Note: the PDK is modified. The flow below ran on ASAP7 with modified .lib files, in which the cells' delays, pin capacitances and power were randomly rescaled. The results are therefore not those of the original ASAP7. The other PDK files (.lef, .gds, wire RC) are unchanged.

$ cat config.mk
export PLATFORM = asap7
export DESIGN_NAME = obs_split_sched_117bit_flat
export DESIGN_NICKNAME = d
export VERILOG_FILES = /design/src/rtl/obs_split_sched_117bit_if.sv /design/src/rtl/obs_split_sched_117bit.sv /design/src/flat_wrapper.sv
export SDC_FILE = /design/constraint.sdc
export NUM_CORES = 1
export LEC_CHECK = 0
export BC_NLDM_LIB_FILES = /design/modified/asap7sc7p5t_AO_RVT_FF_nldm_211120.lib /design/modified/asap7sc7p5t_INVBUF_RVT_FF_nldm_220122.lib /design/modified/asap7sc7p5t_OA_RVT_FF_nldm_211120.lib /design/modified/asap7sc7p5t_SIMPLE_RVT_FF_nldm_211120.lib /design/modified/asap7sc7p5t_SEQ_RVT_FF_nldm_220123.lib
export BUFFER_PORTS_ARGS = -buffer_cell BUFx3_ASAP7_75t_R
export CAP_MARGIN = 10
export CORE_ASPECT_RATIO = 0.6
export CORE_MARGIN = 2
export CORE_UTILIZATION = 40
export CORNER = BC
export DETAILED_ROUTE_END_ITERATION = 8
export GPL_TIMING_DRIVEN = 0
export SYNTH_ARGS = -nofsm -noshare
export SYNTH_HDL_FRONTEND = slang
export SYNTH_SLANG_ARGS = --single-unit
$ cat constraint.sdc
# times in ps, capacitances in fF
create_clock -name clk -period 3800 [get_ports clk]
set_input_delay 380 -clock clk [delete_from_list [all_inputs] [get_ports clk]]
set_output_delay 380 -clock clk [all_outputs]
set_load 5 [all_outputs]
$ cat src/rtl/obs_split_sched_117bit_if.sv
// Handshake and data bundle for the OBS split scheduler: operand input,
// shared sub-multiplier request/response, and the four sub-product outputs.
interface obs_split_sched_117bit_if #(
   parameter int N = 118,
   parameter int H = 59
);
   logic           in_valid;
   logic           in_ready;
   logic [N-2:0]   A_in;
   logic [N-2:0]   B_in;
   logic           sub_req_valid;
   logic           sub_req_ready;
   logic [H-1:0]   sub_a;
   logic [H-1:0]   sub_b;
   logic           sub_rsp_valid;
   logic [N-2:0]   sub_rsp;
   logic           out_valid;
   logic           out_ready;
   logic [N-2:0]   prod_ee;
   logic [N-2:0]   prod_eo;
   logic [N-2:0]   prod_oe;
   logic [N-2:0]   prod_oo;
   logic           err_rsp;

   // Scheduler side.
   modport slave (
      input  in_valid, A_in, B_in, sub_req_ready, sub_rsp_valid, sub_rsp, out_ready,
      output in_ready, sub_req_valid, sub_a, sub_b, out_valid,
             prod_ee, prod_eo, prod_oe, prod_oo, err_rsp
   );

   // Environment side: operand source, sub-multiplier and product sink.
   modport master (
      output in_valid, A_in, B_in, sub_req_ready, sub_rsp_valid, sub_rsp, out_ready,
      input  in_ready, sub_req_valid, sub_a, sub_b, out_valid,
             prod_ee, prod_eo, prod_oe, prod_oo, err_rsp
   );
endinterface

$ cat src/rtl/obs_split_sched_117bit.sv
// Odd/even split front end: captures two 117-bit GF(2) operands and runs the four
// half-products through one shared 59-bit sub-multiplier, holding results until taken.
module obs_split_sched_117bit #(
   parameter int N = 118,
   parameter int H = 59
) (
   input  logic                    clk,
   input  logic                    rst,
   obs_split_sched_117bit_if.slave bus
);
   localparam int W = N - 1;

   typedef enum logic [1:0] {S_IDLE, S_ISSUE, S_WAIT, S_DONE} state_t;

   state_t                  state_q, state_d;
   logic [1:0]              idx_q, idx_d;
   logic [W-1:0]            a_q, a_d;
   logic [W-1:0]            b_q, b_d;
   logic [3:0][W-1:0]       prod_q, prod_d;
   logic [H-1:0]            sub_a_q, sub_a_d;
   logic [H-1:0]            sub_b_q, sub_b_d;
   logic                    err_q, err_d;
   logic                    rdy_q, rdy_d;
   logic [1:0]              idx_nxt;

   logic [H-1:0]            ae_in, ao_in, be_in, bo_in;
   logic [H-1:0]            ae_q, ao_q, be_q, bo_q;

   // Even/odd coefficient split of both the incoming and the captured operands;
   // the top odd coefficient does not exist and is padded with zero.
   for (genvar gi = 0; gi < H; gi++) begin : g_split
      assign ae_in[gi] = bus.A_in[2*gi];
      assign be_in[gi] = bus.B_in[2*gi];
      assign ae_q[gi]  = a_q[2*gi];
      assign be_q[gi]  = b_q[2*gi];
      if (2*gi + 1 < W) begin : g_odd
         assign ao_in[gi] = bus.A_in[2*gi+1];
         assign bo_in[gi] = bus.B_in[2*gi+1];
         assign ao_q[gi]  = a_q[2*gi+1];
         assign bo_q[gi]  = b_q[2*gi+1];
      end else begin : g_pad
         assign ao_in[gi] = 1'b0;
         assign bo_in[gi] = 1'b0;
         assign ao_q[gi]  = 1'b0;
         assign bo_q[gi]  = 1'b0;
      end
   end

   assign idx_nxt = idx_q + 2'd1;

   always_comb begin
      state_d = state_q;
      idx_d   = idx_q;
      a_d     = a_q;
      b_d     = b_q;
      prod_d  = prod_q;
      sub_a_d = sub_a_q;
      sub_b_d = sub_b_q;
      // Only WAIT expects a response; anything else is a protocol error.
      err_d   = err_q | (bus.sub_rsp_valid & (state_q != S_WAIT));

      case (state_q)
         S_IDLE: begin
            if (bus.in_valid && rdy_q) begin
               a_d     = bus.A_in;
               b_d     = bus.B_in;
               idx_d   = 2'd0;
               sub_a_d = ae_in;
               sub_b_d = be_in;
               state_d = S_ISSUE;
            end
         end
         S_ISSUE: begin
            if (bus.sub_req_ready) begin
               state_d = S_WAIT;
            end
         end
         S_WAIT: begin
            if (bus.sub_rsp_valid) begin
               prod_d[idx_q] = bus.sub_rsp;
               if (idx_q == 2'd3) begin
                  state_d = S_DONE;
               end else begin
                  // idx bit 1 picks the A half, bit 0 the B half.
                  idx_d   = idx_nxt;
                  sub_a_d = idx_nxt[1] ? ao_q : ae_q;
                  sub_b_d = idx_nxt[0] ? bo_q : be_q;
                  state_d = S_ISSUE;
               end
            end
         end
         S_DONE: begin
            if (bus.out_ready) begin
               state_d = S_IDLE;
            end
         end
         default: state_d = S_IDLE;
      endcase

      rdy_d = (state_d == S_IDLE);
   end

   always_ff @(posedge clk or posedge rst) begin
      if (rst) begin
         state_q <= S_IDLE;
         idx_q   <= '0;
         a_q     <= '0;
         b_q     <= '0;
         prod_q  <= '0;
         sub_a_q <= '0;
         sub_b_q <= '0;
         err_q   <= 1'b0;
         rdy_q   <= 1'b0;
      end else begin
         state_q <= state_d;
         idx_q   <= idx_d;
         a_q     <= a_d;
         b_q     <= b_d;
         prod_q  <= prod_d;
         sub_a_q <= sub_a_d;
         sub_b_q <= sub_b_d;
         err_q   <= err_d;
         rdy_q   <= rdy_d;
      end
   end

   assign bus.in_ready      = rdy_q;
   assign bus.sub_req_valid = (state_q == S_ISSUE);
   assign bus.sub_a         = sub_a_q;
   assign bus.sub_b         = sub_b_q;
   assign bus.out_valid     = (state_q == S_DONE);
   assign bus.prod_ee       = prod_q[0];
   assign bus.prod_eo       = prod_q[1];
   assign bus.prod_oe       = prod_q[2];
   assign bus.prod_oo       = prod_q[3];
   assign bus.err_rsp       = err_q;
endmodule

$ cat src/flat_wrapper.sv
// flat-port wrapper written by rule: the top's interface ports become plain ports
module obs_split_sched_117bit_flat 
#(
   parameter int N = 118,
   parameter int H = 59
)
  (clk, rst, bus_in_valid, bus_A_in, bus_B_in, bus_sub_req_ready, bus_sub_rsp_valid, bus_sub_rsp, bus_out_ready, bus_in_ready, bus_sub_req_valid, bus_sub_a, bus_sub_b, bus_out_valid, bus_prod_ee, bus_prod_eo, bus_prod_oe, bus_prod_oo, bus_err_rsp);
  obs_split_sched_117bit_if #(.N(N), .H(H)) bus_i ();
  input  logic clk;
  input  logic rst;
  input wire logic [$bits(bus_i.in_valid)-1:0] bus_in_valid;
  input wire logic [$bits(bus_i.A_in)-1:0] bus_A_in;
  input wire logic [$bits(bus_i.B_in)-1:0] bus_B_in;
  input wire logic [$bits(bus_i.sub_req_ready)-1:0] bus_sub_req_ready;
  input wire logic [$bits(bus_i.sub_rsp_valid)-1:0] bus_sub_rsp_valid;
  input wire logic [$bits(bus_i.sub_rsp)-1:0] bus_sub_rsp;
  input wire logic [$bits(bus_i.out_ready)-1:0] bus_out_ready;
  output wire logic [$bits(bus_i.in_ready)-1:0] bus_in_ready;
  output wire logic [$bits(bus_i.sub_req_valid)-1:0] bus_sub_req_valid;
  output wire logic [$bits(bus_i.sub_a)-1:0] bus_sub_a;
  output wire logic [$bits(bus_i.sub_b)-1:0] bus_sub_b;
  output wire logic [$bits(bus_i.out_valid)-1:0] bus_out_valid;
  output wire logic [$bits(bus_i.prod_ee)-1:0] bus_prod_ee;
  output wire logic [$bits(bus_i.prod_eo)-1:0] bus_prod_eo;
  output wire logic [$bits(bus_i.prod_oe)-1:0] bus_prod_oe;
  output wire logic [$bits(bus_i.prod_oo)-1:0] bus_prod_oo;
  output wire logic [$bits(bus_i.err_rsp)-1:0] bus_err_rsp;
  assign bus_i.in_valid = bus_in_valid;
  assign bus_i.A_in = bus_A_in;
  assign bus_i.B_in = bus_B_in;
  assign bus_i.sub_req_ready = bus_sub_req_ready;
  assign bus_i.sub_rsp_valid = bus_sub_rsp_valid;
  assign bus_i.sub_rsp = bus_sub_rsp;
  assign bus_i.out_ready = bus_out_ready;
  assign bus_in_ready = bus_i.in_ready;
  assign bus_sub_req_valid = bus_i.sub_req_valid;
  assign bus_sub_a = bus_i.sub_a;
  assign bus_sub_b = bus_i.sub_b;
  assign bus_out_valid = bus_i.out_valid;
  assign bus_prod_ee = bus_i.prod_ee;
  assign bus_prod_eo = bus_i.prod_eo;
  assign bus_prod_oe = bus_i.prod_oe;
  assign bus_prod_oo = bus_i.prod_oo;
  assign bus_err_rsp = bus_i.err_rsp;
  obs_split_sched_117bit #(.N(N), .H(H)) u_core (.clk(clk), .rst(rst), .bus(bus_i));
endmodule
$ cat asap7_excerpts/config.mk
# From asap7/config.mk (excerpt)
# A value set with ?= is a default, which the design's own settings replace.
export DONT_USE_CELLS          = *x1p*_ASAP7* *xp*_ASAP7*
export DONT_USE_CELLS          += SDF* ICG*
export PLACE_DENSITY ?= 0.60
export MIN_ROUTING_LAYER       ?= M2
export MIN_CLK_ROUTING_LAYER   ?= M4
export MAX_ROUTING_LAYER       ?= M7
$ cat asap7_excerpts/tech.lef
# From asap7/lef/asap7_tech_1x_201209.lef (excerpt)
LAYER M2
  TYPE ROUTING ;
  DIRECTION HORIZONTAL ;
  WIDTH 0.018 ;
  PITCH 0.045 0.036 ;
END M2
LAYER M3
  TYPE ROUTING ;
  DIRECTION VERTICAL ;
  PITCH 0.036 ;
  WIDTH 0.018 ;
END M3
LAYER M4
  TYPE ROUTING ;
  DIRECTION HORIZONTAL ;
  PITCH 0.048 ;
  WIDTH 0.024 ;
END M4
LAYER M5
  TYPE ROUTING ;
  DIRECTION VERTICAL ;
  PITCH 0.048 ;
  WIDTH 0.024 ;
END M5
LAYER M6
  TYPE ROUTING ;
  DIRECTION HORIZONTAL ;
  PITCH 0.064 ;
  WIDTH 0.032 ;
END M6
LAYER M7
  TYPE ROUTING ;
  DIRECTION VERTICAL ;
  PITCH 0.064 ;
  WIDTH 0.032 ;
  TYPE ROUTING ;
  DIRECTION VERTICAL ;
END M7
# From asap7/lef/asap7sc7p5t_28_R_1x_220121a.lef (excerpt)
SITE asap7sc7p5t
  CLASS CORE ;
  SIZE 0.054 BY 0.270 ;
END asap7sc7p5t
$ cat asap7_excerpts/setRC.tcl
# From asap7/setRC.tcl (excerpt)
# kohm/um and fF/um, for estimates until the routed wires are extracted.
set_layer_rc -layer M2 -resistance 4.62311E-02 -capacitance 1.84542E-01
set_layer_rc -layer M3 -resistance 3.63251E-02 -capacitance 1.53955E-01
set_layer_rc -layer M4 -resistance 2.03083E-02 -capacitance 1.89434E-01
set_layer_rc -layer M5 -resistance 1.93005E-02 -capacitance 1.71593E-01
set_layer_rc -layer M6 -resistance 1.18619E-02 -capacitance 1.76146E-01
set_layer_rc -layer M7 -resistance 1.25311E-02 -capacitance 1.47030E-01
set_wire_rc -signal -resistance 3.23151E-02 -capacitance 1.73323E-01
set_wire_rc -clock -resistance 5.13971E-02 -capacitance 1.44549E-01
$ cat asap7_excerpts/modified/cells.lib
/* modified .lib (not the original values) */
/* An excerpt, not the whole library; the values are the modified ones that the flow read. Cells:
   for some kinds of gate, the type with the most instances after synthesis. Some cells of the worst
   setup path after layout are included. Some of that path's arcs have their delay table, with only
   the index points near the path's slews and loads. The other tables are samples, cut to their
   first index points. Units and nominal conditions, the same in each file, are given once.
   Everything else is left out. */
/* /design/modified/asap7sc7p5t_AO_RVT_FF_nldm_211120.lib (modified) */
library (asap7sc7p5t_AO_RVT_FF_nldm_211120) {
  delay_model : table_lookup;
  capacitive_load_unit (1,ff);
  leakage_power_unit : "1pW";
  time_unit : "1ps";
  voltage_unit : "1V";
  nom_voltage : 0.77;
  lu_table_template (delay_template_7x7_x1) {
    variable_1 : input_net_transition;
    variable_2 : total_output_net_capacitance;
  }
  cell (AO221x1_ASAP7_75t_R) {
    area : 0.1458;
    leakage_power () {
      value : 69.0943;
    }
    pin (Y) {
      direction : output;
      function : "(A1 * A2) + (B1 * B2) + (C)";
      timing () {
        related_pin : "A1";
        timing_sense : positive_unate;
        timing_type : combinational;
        cell_rise (delay_template_7x7_x1) {
          index_1 ("5, 10");
          index_2 ("0.72, 1.44, 2.88");
          values ( \
            "17.508, 19.7548, 23.6159", \
            "18.6851, 20.9349, 24.8075" \
          );
        }
      }
    }
    pin (A1) {
      direction : input;
      capacitance : 0.403786;
    }
    pin (A2) {
      direction : input;
      capacitance : 0.377463;
    }
    pin (B1) {
      direction : input;
      capacitance : 0.439235;
    }
    pin (B2) {
      direction : input;
      capacitance : 0.413941;
    }
    pin (C) {
      direction : input;
      capacitance : 0.411497;
    }
  }
}
/* /design/modified/asap7sc7p5t_INVBUF_RVT_FF_nldm_220122.lib (modified) */
library (asap7sc7p5t_INVBUF_RVT_FF_nldm_211120) {
  lu_table_template (delay_template_7x7_x1) {
    variable_1 : input_net_transition;
    variable_2 : total_output_net_capacitance;
  }
  cell (BUFx2_ASAP7_75t_R) {
    area : 0.0729;
    leakage_power () {
      value : 111.333;
    }
    pin (Y) {
      direction : output;
      function : "A";
      timing () {
        related_pin : "A";
        timing_sense : positive_unate;
        timing_type : combinational;
        cell_fall (delay_template_7x7_x1) {
          index_1 ("5, 10, 20, 40");
          index_2 ("5.76, 11.52");
          values ( \
            "16.3136, 22.1449", \
            "17.6663, 23.4958", \
            "20.3014, 26.0954", \
            "24.5124, 30.3825" \
          );
        }
      }
    }
    pin (A) {
      direction : input;
      capacitance : 0.484715;
    }
  }
  cell (BUFx3_ASAP7_75t_R) {
    area : 0.08748;
    pin (Y) {
      direction : output;
      function : "A";
      timing () {
        related_pin : "A";
        timing_sense : positive_unate;
        timing_type : combinational;
        cell_fall (delay_template_7x7_x1) {
          index_1 ("5, 10, 20");
          index_2 ("5.76, 11.52");
          values ( \
            "13.8618, 17.8918", \
            "15.2127, 19.2444", \
            "17.8046, 21.8471" \
          );
        }
      }
    }
    pin (A) {
      direction : input;
      capacitance : 0.582551;
    }
  }
  cell (BUFx4f_ASAP7_75t_R) {
    area : 0.11664;
    pin (Y) {
      direction : output;
      function : "A";
      timing () {
        related_pin : "A";
        timing_sense : positive_unate;
        timing_type : combinational;
        cell_fall (delay_template_7x7_x1) {
          index_1 ("10, 20");
          index_2 ("5.76, 11.52, 23.04");
          values ( \
            "14.0262, 17.1909, 23.0492", \
            "16.5601, 19.7375, 25.5615" \
          );
        }
      }
    }
    pin (A) {
      direction : input;
      capacitance : 0.915558;
    }
  }
  cell (INVx1_ASAP7_75t_R) {
    area : 0.04374;
    leakage_power () {
      value : 38.8133;
    }
    pin (Y) {
      direction : output;
      function : "!A";
      timing () {
        related_pin : "A";
        timing_sense : negative_unate;
        timing_type : combinational;
        cell_rise (delay_template_7x7_x1) {
          index_1 ("5, 10");
          index_2 ("0.72, 1.44, 2.88");
          values ( \
            "5.25102, 7.24765, 11.1574", \
            "6.74533, 8.94786, 12.84" \
          );
        }
      }
    }
    pin (A) {
      direction : input;
      capacitance : 0.670042;
    }
  }
}
/* /design/modified/asap7sc7p5t_OA_RVT_FF_nldm_211120.lib (modified) */
library (asap7sc7p5t_OA_RVT_FF_nldm_211120) {
  lu_table_template (delay_template_7x7_x1) {
    variable_1 : input_net_transition;
    variable_2 : total_output_net_capacitance;
  }
  power_lut_template (power_template_7x7_x1) {
    variable_1 : input_transition_time;
    variable_2 : total_output_net_capacitance;
  }
  cell (OA21x2_ASAP7_75t_R) {
    area : 0.10206;
    leakage_power () {
      value : 121.945;
    }
    pin (Y) {
      direction : output;
      function : "(A1 * B) + (A2 * B)";
      timing () {
        related_pin : "A1";
        timing_sense : positive_unate;
        timing_type : combinational;
        cell_rise (delay_template_7x7_x1) {
          index_1 ("5, 10, 20");
          index_2 ("1.44, 2.88, 5.76");
          values ( \
            "13.2553, 15.4, 19.0736", \
            "14.4939, 16.6391, 20.3099", \
            "16.8685, 18.9916, 22.655" \
          );
        }
      }
      internal_power () {
        related_pin : "B";
        when : "(!A1 * A2)";
        rise_power (power_template_7x7_x1) {
          index_1 ("5, 10, 20");
          index_2 ("1.44, 2.88, 5.76");
          values ( \
            "0.172458, 0.180439, 0.189333", \
            "0.167772, 0.175223, 0.184589", \
            "0.163994, 0.169326, 0.172611" \
          );
        }
      }
    }
    pin (A1) {
      direction : input;
      capacitance : 0.649275;
    }
    pin (A2) {
      direction : input;
      capacitance : 0.680915;
    }
    pin (B) {
      direction : input;
      capacitance : 0.668137;
    }
  }
}
/* /design/modified/asap7sc7p5t_SIMPLE_RVT_FF_nldm_211120.lib (modified) */
library (asap7sc7p5t_SIMPLE_RVT_FF_nldm_250407) {
  lu_table_template (delay_template_7x7) {
    variable_1 : input_net_transition;
    variable_2 : total_output_net_capacitance;
  }
  power_lut_template (power_template_7x7) {
    variable_1 : input_transition_time;
    variable_2 : total_output_net_capacitance;
  }
  cell (AND2x2_ASAP7_75t_R) {
    area : 0.08748;
    cell_leakage_power : 111.495;
    leakage_power () {
      value : 111.495;
    }
    pin (Y) {
      direction : output;
      function : "(A * B)";
      timing () {
        related_pin : "A";
        timing_sense : positive_unate;
        timing_type : combinational;
        cell_fall (delay_template_7x7) {
          index_1 ("20, 40, 80");
          index_2 ("1.44, 2.88");
          values ( \
            "17.4378, 19.4243", \
            "22.0718, 24.146", \
            "28.6352, 30.8825" \
          );
        }
      }
    }
    pin (A) {
      direction : input;
      capacitance : 0.542906;
    }
    pin (B) {
      direction : input;
      capacitance : 0.553931;
    }
  }
  cell (NAND2x1_ASAP7_75t_R) {
    area : 0.08748;
    cell_leakage_power : 89.818;
    leakage_power () {
      value : 89.818;
    }
    pin (Y) {
      direction : output;
      function : "(!A) + (!B)";
      timing () {
        related_pin : "A";
        timing_sense : negative_unate;
        timing_type : combinational;
        cell_rise (delay_template_7x7) {
          index_1 ("5, 10, 20");
          index_2 ("0.72, 1.44, 2.88");
          values ( \
            "10.3916, 13.0746, 18.2901", \
            "12.5879, 15.287, 20.5379", \
            "16.4744, 19.6858, 25.1438" \
          );
        }
      }
      internal_power () {
        related_pin : "B";
        rise_power (power_template_7x7) {
          index_1 ("5, 10");
          index_2 ("0.72, 1.44");
          values ( \
            "0.204604, 0.223698", \
            "0.186611, 0.203177" \
          );
        }
      }
    }
    pin (A) {
      direction : input;
      capacitance : 1.0574;
    }
    pin (B) {
      direction : input;
      capacitance : 1.05894;
    }
  }
  cell (NOR2x1_ASAP7_75t_R) {
    area : 0.08748;
    cell_leakage_power : 35.3221;
    leakage_power () {
      value : 35.3221;
    }
    pin (Y) {
      direction : output;
      function : "(!A * !B)";
      timing () {
        related_pin : "A";
        timing_sense : negative_unate;
        timing_type : combinational;
        cell_rise (delay_template_7x7) {
          index_1 ("5, 10");
          index_2 ("0.72, 1.44");
          values ( \
            "5.83477, 7.45926", \
            "6.88282, 8.55916" \
          );
        }
      }
    }
    pin (A) {
      direction : input;
      capacitance : 1.05676;
    }
    pin (B) {
      direction : input;
      capacitance : 1.07106;
    }
  }
  cell (OR2x2_ASAP7_75t_R) {
    area : 0.08748;
    cell_leakage_power : 159.131;
    leakage_power () {
      value : 159.131;
    }
    pin (Y) {
      direction : output;
      function : "(A) + (B)";
      timing () {
        related_pin : "A";
        timing_sense : positive_unate;
        timing_type : combinational;
        cell_rise (delay_template_7x7) {
          index_1 ("5, 10");
          index_2 ("1.44, 2.88");
          values ( \
            "11.5698, 13.4776", \
            "12.834, 14.7368" \
          );
        }
      }
    }
    pin (A) {
      direction : input;
      capacitance : 0.591343;
    }
    pin (B) {
      direction : input;
      capacitance : 0.589203;
    }
  }
  cell (TIEHIx1_ASAP7_75t_R) {
    area : 0.04374;
    cell_leakage_power : 1.02052;
    leakage_power () {
      value : 1.02052;
    }
    pin (H) {
      direction : output;
      function : "1";
    }
  }
  cell (XNOR2x1_ASAP7_75t_R) {
    area : 0.17496;
    cell_leakage_power : 191.706;
    leakage_power () {
      value : 191.706;
    }
    pin (Y) {
      direction : output;
      function : "(A * B) + (!A * !B)";
      timing () {
        related_pin : "A";
        timing_sense : non_unate;
        timing_type : combinational;
        cell_rise (delay_template_7x7) {
          index_1 ("5, 10, 20");
          index_2 ("0.72, 1.44, 2.88");
          values ( \
            "6.59793, 8.36091, 11.7487", \
            "7.99358, 9.72334, 13.1084", \
            "10.1973, 12.3416, 15.9587" \
          );
        }
      }
    }
    pin (A) {
      direction : input;
      capacitance : 1.59716;
    }
    pin (B) {
      direction : input;
      capacitance : 1.61428;
    }
  }
}
/* /design/modified/asap7sc7p5t_SEQ_RVT_FF_nldm_220123.lib (modified) */
library (asap7sc7p5t_SEQ_RVT_FF_nldm_220123) {
  lu_table_template (delay_template_7x7) {
    variable_1 : input_net_transition;
    variable_2 : total_output_net_capacitance;
  }
  power_lut_template (passive_power_template_7x1) {
    variable_1 : input_transition_time;
  }
  cell (DFFASRHQNx1_ASAP7_75t_R) {
    area : 0.37908;
    leakage_power () {
      value : 205.925;
    }
    pin (QN) {
      direction : output;
      function : "IQN";
      timing () {
        related_pin : "CLK";
        timing_sense : non_unate;
        timing_type : rising_edge;
        cell_fall (delay_template_7x7) {
          index_1 ("5, 10, 20");
          index_2 ("0.72, 1.44, 2.88");
          values ( \
            "29.2179, 32.3526, 37.4053", \
            "30.4437, 33.5823, 38.6356", \
            "32.6854, 35.8191, 40.8793" \
          );
        }
      }
    }
    pin (CLK) {
      direction : input;
      capacitance : 0.457868;
      internal_power () {
        when : "(!D * !RESETN * !SETN * !QN)";
        rise_power (passive_power_template_7x1) {
          index_1 ("5, 10");
          values ( \
            "0.19401, 0.191203" \
          );
        }
      }
    }
    pin (D) {
      direction : input;
      capacitance : 0.56732;
    }
    pin (RESETN) {
      direction : input;
      capacitance : 0.730647;
    }
    pin (SETN) {
      direction : input;
      capacitance : 1.05966;
    }
    ff (IQN,IQNN) {
      clear : "!SETN";
      clocked_on : "CLK";
      next_state : "!D";
      preset : "!RESETN";
    }
  }
}
# results with the modified .lib
* Word level (Yosys, flattened, before mapping) *
Cells that the tools add are included.

storage, ports and cells
  bits in registers = 826
  bits of input ports = 357
  output and inout port bits = 590
  word-level logic and storage cells = 56

operators by class
  add/subtract/negate cells = 1
  $lt $le $gt $ge = 2
  eq/ne operators = 8
  muxes and demuxes = 23
  bitwise operators = 2
  reductions and logical operators = 8

operator list
  operator                                                                              count
  59-bit 2-to-1 mux                                                                     8
  468-bit bitwise mux                                                                   1
  59-bit case mux with 2 select lines                                                   2
  117-bit demux with 2-bit select                                                       1
  117-bit 2-to-1 mux                                                                    1
  2-bit 2-to-1 mux                                                                      8
  2-bit case mux with 4 select lines                                                    1
  2-bit equality test (second input constant)                                           3
  2-bit != test (second input constant)                                                 3
  2-bit logical NOT                                                                     2
  2-bit case mux with 2 select lines                                                    1
  2-bit AND reduction                                                                   2
  4-bit AND reduction                                                                   1
  2-bit by 3-bit less-than comparator with 1-bit output (second input constant)         1
  2-bit by 1-bit adder with 2-bit output (second input constant)                        1
  2-bit by 1-bit equality test with 1-bit output (second input constant)                1
  2-bit by 1-bit greater-or-equal comparator with 1-bit output (second input constant)  1
  1-bit logical AND                                                                     2
  2-bit by 1-bit != test with 1-bit output (second input constant)                      1
  2-bit nonzero test                                                                    1
  1-bit bitwise AND                                                                     1
  1-bit OR                                                                              1

* Longest topological paths before layout *
  depth in word-level cells = 5
  depth in mapped cells = 9
  depth with buffers taken out = 4

* Worst setup path after synthesis *
Ideal clock, no wire load.

  path type = input-to-reg
  start point = input bus_in_valid
  end point = register u_core.a_q[34]
  library setup time = 11.6 ps
  data arrival time = 485.5 ps
  data required time = 3788.4 ps
  path slack = 3302.8 ps
  stages on the path = 8
  path buffers = 4
  cell sequence = INVx1 -> OR4x1 -> BUFx3 -> BUFx4f -> BUFx6f -> BUFx4f -> NAND2x1 -> OA21x2

between the ends
  word-level cells in the longest chain between the ends = 2

RTL lines
  element                        RTL line                       source
  from (decl)                    flat_wrapper.sv:11             input wire logic [$bits(bus_i.in_valid)-1:0] bus_in_valid;
  1-bit logical AND              obs_split_sched_117bit.sv:64   if (bus.in_valid && rdy_q) begin
  2-bit AND reduction (no line)  --
  to (signal assigned)           obs_split_sched_117bit.sv:107  a_q <= '0;
  to (signal assigned)           obs_split_sched_117bit.sv:117  a_q <= a_d;
  to (decl)                      obs_split_sched_117bit.sv:17   logic [W-1:0] a_q, a_d;

Every way passes these cells.
A chain may end at the register's enable or synchronous reset.

* Final worst setup path *
  start point = register u_core.state_q[1]
  end point = output bus_sub_req_valid

between the ends
  word-level cells in the longest chain between the ends = 1

RTL lines
  element                                         RTL line                       source
  from (decl)                                     obs_split_sched_117bit.sv:15   state_t state_q, state_d;
  from (signal assigned)                          obs_split_sched_117bit.sv:115  state_q <= state_d;
  2-bit by 1-bit equality test with 1-bit output  obs_split_sched_117bit.sv:128  assign bus.sub_req_valid = (state_q == S_ISSUE);
  to (decl)                                       flat_wrapper.sv:19             output wire logic [$bits(bus_i.sub_req_valid)-1:0] bus_sub_req_valid;

Every way passes these cells.

* Use of the excerpt's cells after synthesis *
cells by type
  library cell                   count  area (sq um)
  DFFASRHQNx1                    826    313.120
  OA21x2                         820    83.689
  NAND2x1                        762    66.660
  INVx1                          653    28.562
  BUFx2                          164    11.956
  AO221x1                        60     8.748
  OR2x2                          58     5.074
  BUFx3                          57     4.986
  BUFx4f                         13     1.516
  AND2x2                         5      0.437
  NOR2x1                         3      0.262
  XNOR2x1                        1      0.175
  TIEHIx1                        1      0.044
  types not in the excerpt (16)  282    35.838
  all cells                      3705   561.068

* Cell delays on the worst setup path of the routed design *
With extracted wires. A load is pins plus wire; the timer also models wire resistance, so a delay can differ from the table's value at that load.

launch
  path type = reg-to-output
  clock arrival at the launching flip-flop = 57.3 ps

arcs
  library cell  pins       edges         input wire delay (ps)  input slew (ps)  load capacitance (fF)  cell delay (ps)  arrival at the output (ps)
  DFFASRHQNx1   CLK -> QN  rise -> fall  0.0                    10.3             1.18                   32.5             89.8
  BUFx4f        A -> Y     fall -> fall  0.1                    13.9             6.46                   15.1             105.0
  BUFx2         A -> Y     fall -> fall  0.4                    10.1             10.24                  21.3             126.7
  BUFx2         A -> Y     fall -> fall  3.0                    27.2             9.56                   24.2             153.9
  AND2x2        A -> Y     fall -> fall  2.4                    25.9             0.67                   17.7             174.0
  BUFx3         A -> Y     fall -> fall  0.0                    5.2              6.54                   13.2             187.3

at the end point
  data arrival time = 189.6 ps
  data required time = 3420.0 ps
  path slack = 3230.4 ps

# results with the modified .lib
==> flow_summary.json <==
{
  "max-cap-violations": 0,
  "synth-simple-area-share": 0.132,
  "first_pass_iters": 4,
  "path_clk_slew_ps": 11,
  "crit_buf_inv": 4,
  "place_ws_ps": 3247,
  "critical_path_required_ps": 3420,
  "cts_max_level": 2,
  "cts_tree": "done",
  "hpwl_um": 15600,
  "syn_area_um2": 561,
  "place_congestion": 0.608,
  "critPathKind": "flip-flop to primary output",
  "drive_above_1_share": 0.414,
  "tightest_slew_ps": 181,
  "cts.path.max_buffers": 3,
  "fin_crit_ps": 570,
  "synth-xor-area-share": 0.000312,
  "global_route.usage.m4": 0.0600,
  "synth-compound-area-share": 0.220,
  "core_area_mm2": 0.00138,
  "avgRoutedWirePerCell_um": 3.38,
  "holdCritPathClass": "flip-flop to flip-flop",
  "cts_made_buffers": 45,
  "cpPeakStageDelay_ps": 32,
  "setup_ws_ps": 3230,
  "final_nets": 5893,
  "grtUsageTotal": 0.131,
  "slew_headroom": 0.435,
  "post_cts_resized": 0,
  "synth_seq_area_share": 0.558,
  "clock_latency_ps": 59,
  "use_m2": 0.282,
  "drc": 0,
  "postRouteAntennaNets": 0,
  "detail_route.vias_per_cell": 7.41,
  "rsz0062_at_grt": "false",
  "layout_commonest_cell": "BUFx3",
  "area_growth_pct": 27.6,
  "maxSlewViolCount": 0,
  "synth_comb_area_leader": "compound AO/OA/AOI/OAI gates",
  "power_density_mw_per_mm2": 2050,
  "io_pins": 947,
  "ys_seq_elements": 826,
  "synth-warning-count": 1,
  "whs_ps": 38.9,
  "fin_tns_setup_ps": 0,
  "cp.arrival_ps": 190,
  "busiest_layer": "M2",
  "post-cts-setup-buffers": 0,
  "final_cell_mix": "BUFx3 (1003), DFFASRHQNx1 (826), TIEHIx1 (826)",
  "p_leak_nw": 473,
  "gr-usage-m3": 0.236,
  "critPathSlowestCell": "DFFASRHQNx1",
  "syn_inst": 3705,
  "cts.sinks": 826,
  "die_y_um": 33.0,
  "port_buffers": 946,
  "drt-initial-drc-count": 1082,
  "root_buffer": "BUFx16f",
  "crit_path_end_kind": "primary output",
  "crit_chain": "BUFx4f > BUFx2 > BUFx2 > AND2x2 > BUFx3",
  "grt_pass1_vias": 36900,
  "grt_max_degree": 77,
  "setup_viol": 0,
  "grt_pass1_wl_um": 26800,
  "r2r_slack_ps": 3587,
  "ir_drop_uv": 921,
  "avgSynthCellArea_um2": 0.151,
  "min_period_over_period": 0.150,
  "crit_family": "buffers and inverters",
  "hold_viol_final": 0,
  "diodes": 0,
  "skew_ps": 6.19,
  "die_w_um": 52.4,
  "initial_core_util": 0.406,
  "start_kind": "flip-flop",
  "synthAdderAreaFrac": 0,
  "cp_max_fo": 10,
  "hold_buffers": 0,
  "vias": 43300,
  "status": "finished clean",
  "dieArea_mm2": 0.00173,
  "synth_cell_types": 29,
  "fmax_mhz": 1760,
  "routed_wl_um": 19700,
  "num_rows": 106,
  "crit_path_frequent_cell": "BUFx2",
  "overflow": 0,
  "fillers": 7506
}
state kept, by name, indices dropped and copies added, names as in the netlist, 2 cells and up:
signal	count
u_core.bus.prod_oo	117
u_core.bus.prod_ee	117
u_core.state_q	2
u_core.bus.prod_eo	117
u_core.bus.sub_b	59
u_core.a_q	117
u_core.bus.prod_oe	117
u_core.bus.sub_a	59
u_core.idx_q	2
u_core.b_q	117
worst min-delay path, cell delays in order (launching register included):
cell and delay (ps):
DFFASRHQNx1 30, INVx1 7, AO21x1 11
through the flow:
stage | util | total power (W) | instance area, um2 | instances
finish | 0.518 | 0.00147 | 716 | 5837
global route | 0.518 | 0.00152 | 716 | 5837
CTS | 0.518 | 0.00147 | 716 | 5837
detailed placement | 0.501 | 0.00125 | 692 | 5755
global placement | 0.498 | 0.00128 | 688 | 5742
floorplan | - | 0.00104 | 597 | 4530
area by class of cell:
class	count	area (um2)	area share
Buffer	258	22.0	0.0307
Timing Repair Buffer	959	86.9	0.121
Clock inverter	14	1.25	0.00175
Inverter	655	28.7	0.0401
Sequential cell	826	313	0.437
Multi-Input combinational cell	1965	197	0.276
Tie cell	826	36.1	0.0505
Tap cell	266	7.76	0.0108
Clock buffer	68	22.8	0.0318
power by group:
group	switching [W]	leakage [nW]	internal [W]
combinational	0.000501	331	0.000316
sequential	0.000101	112	0.000328
clock	0.000113	30.4	0.000108
cell families after synthesis:
family          Yosys count
compound gates         1123
simple gates            841
xor+xnor                  1
buf+inv                 913
flops                   826
other cells               1
metal layers:
| metal | routed length [um] | up-vias |
|---|---|---|
| M2 | 6620 | 24500 |
| M3 | 8430 | 3295 |
| M7 | 0 | - |
| M5 | 2130 | 14 |
| M6 | 1 | 4 |
| M1 | - | 14500 |
| M4 | 2540 | 930 |
path summary, 6_finish.rpt:
path / from / endpoint / depth (start not counted)
worst max-delay path: u_core.state_q[1]$_DFF_PP0_ / bus_sub_req_valid / 5
worst min-delay path: u_core.bus.err_rsp$_DFF_PP0_ / u_core.bus.err_rsp$_DFF_PP0_ / 2
worst max register to register: u_core.state_q[0]$_DFF_PP0_ / u_core.bus.prod_oe[18]$_DFFE_PP0P_ / 8
worst min register to register: u_core.bus.err_rsp$_DFF_PP0_ / u_core.bus.err_rsp$_DFF_PP0_ / 2
max in group asynchronous: rst / u_core.bus.sub_b[17]$_DFFE_PP0P_ / 6
min in group asynchronous: rst / u_core.bus.prod_ee[46]$_DFFE_PP0P_ / 2
Yosys cell counts (all sizes together):
| library cell | number | area share |
|---|---|---|
| AND3 | 2 | 0.00031 |
| OA211 | 59 | 0.012 |
| OAI21 | 58 | 0.012 |
| OR2 | 58 | 0.0090 |
| AO221 | 60 | 0.016 |
| AND2 | 5 | 0.00078 |
| AO22 | 58 | 0.014 |
| AO21 | 5 | 0.00078 |
| AO32 | 3 | 0.00062 |
| NOR2 | 3 | 0.00047 |
| OA22 | 58 | 0.015 |
| DFFASRHQN | 826 | 0.56 |
| TIEHI | 1 | 0.000078 |
| BUF | 258 | 0.039 |
| AO31 | 1 | 0.00042 |
| NAND2 | 764 | 0.12 |
| OR3 | 2 | 0.00031 |
| AND4 | 2 | 0.00036 |
| AOI21 | 1 | 0.00021 |
| INV | 655 | 0.051 |
| XNOR2 | 1 | 0.00031 |
| OR4 | 5 | 0.00091 |
| OA21 | 820 | 0.15 |
No activity file was read; power rests on OpenSTA's default activity.
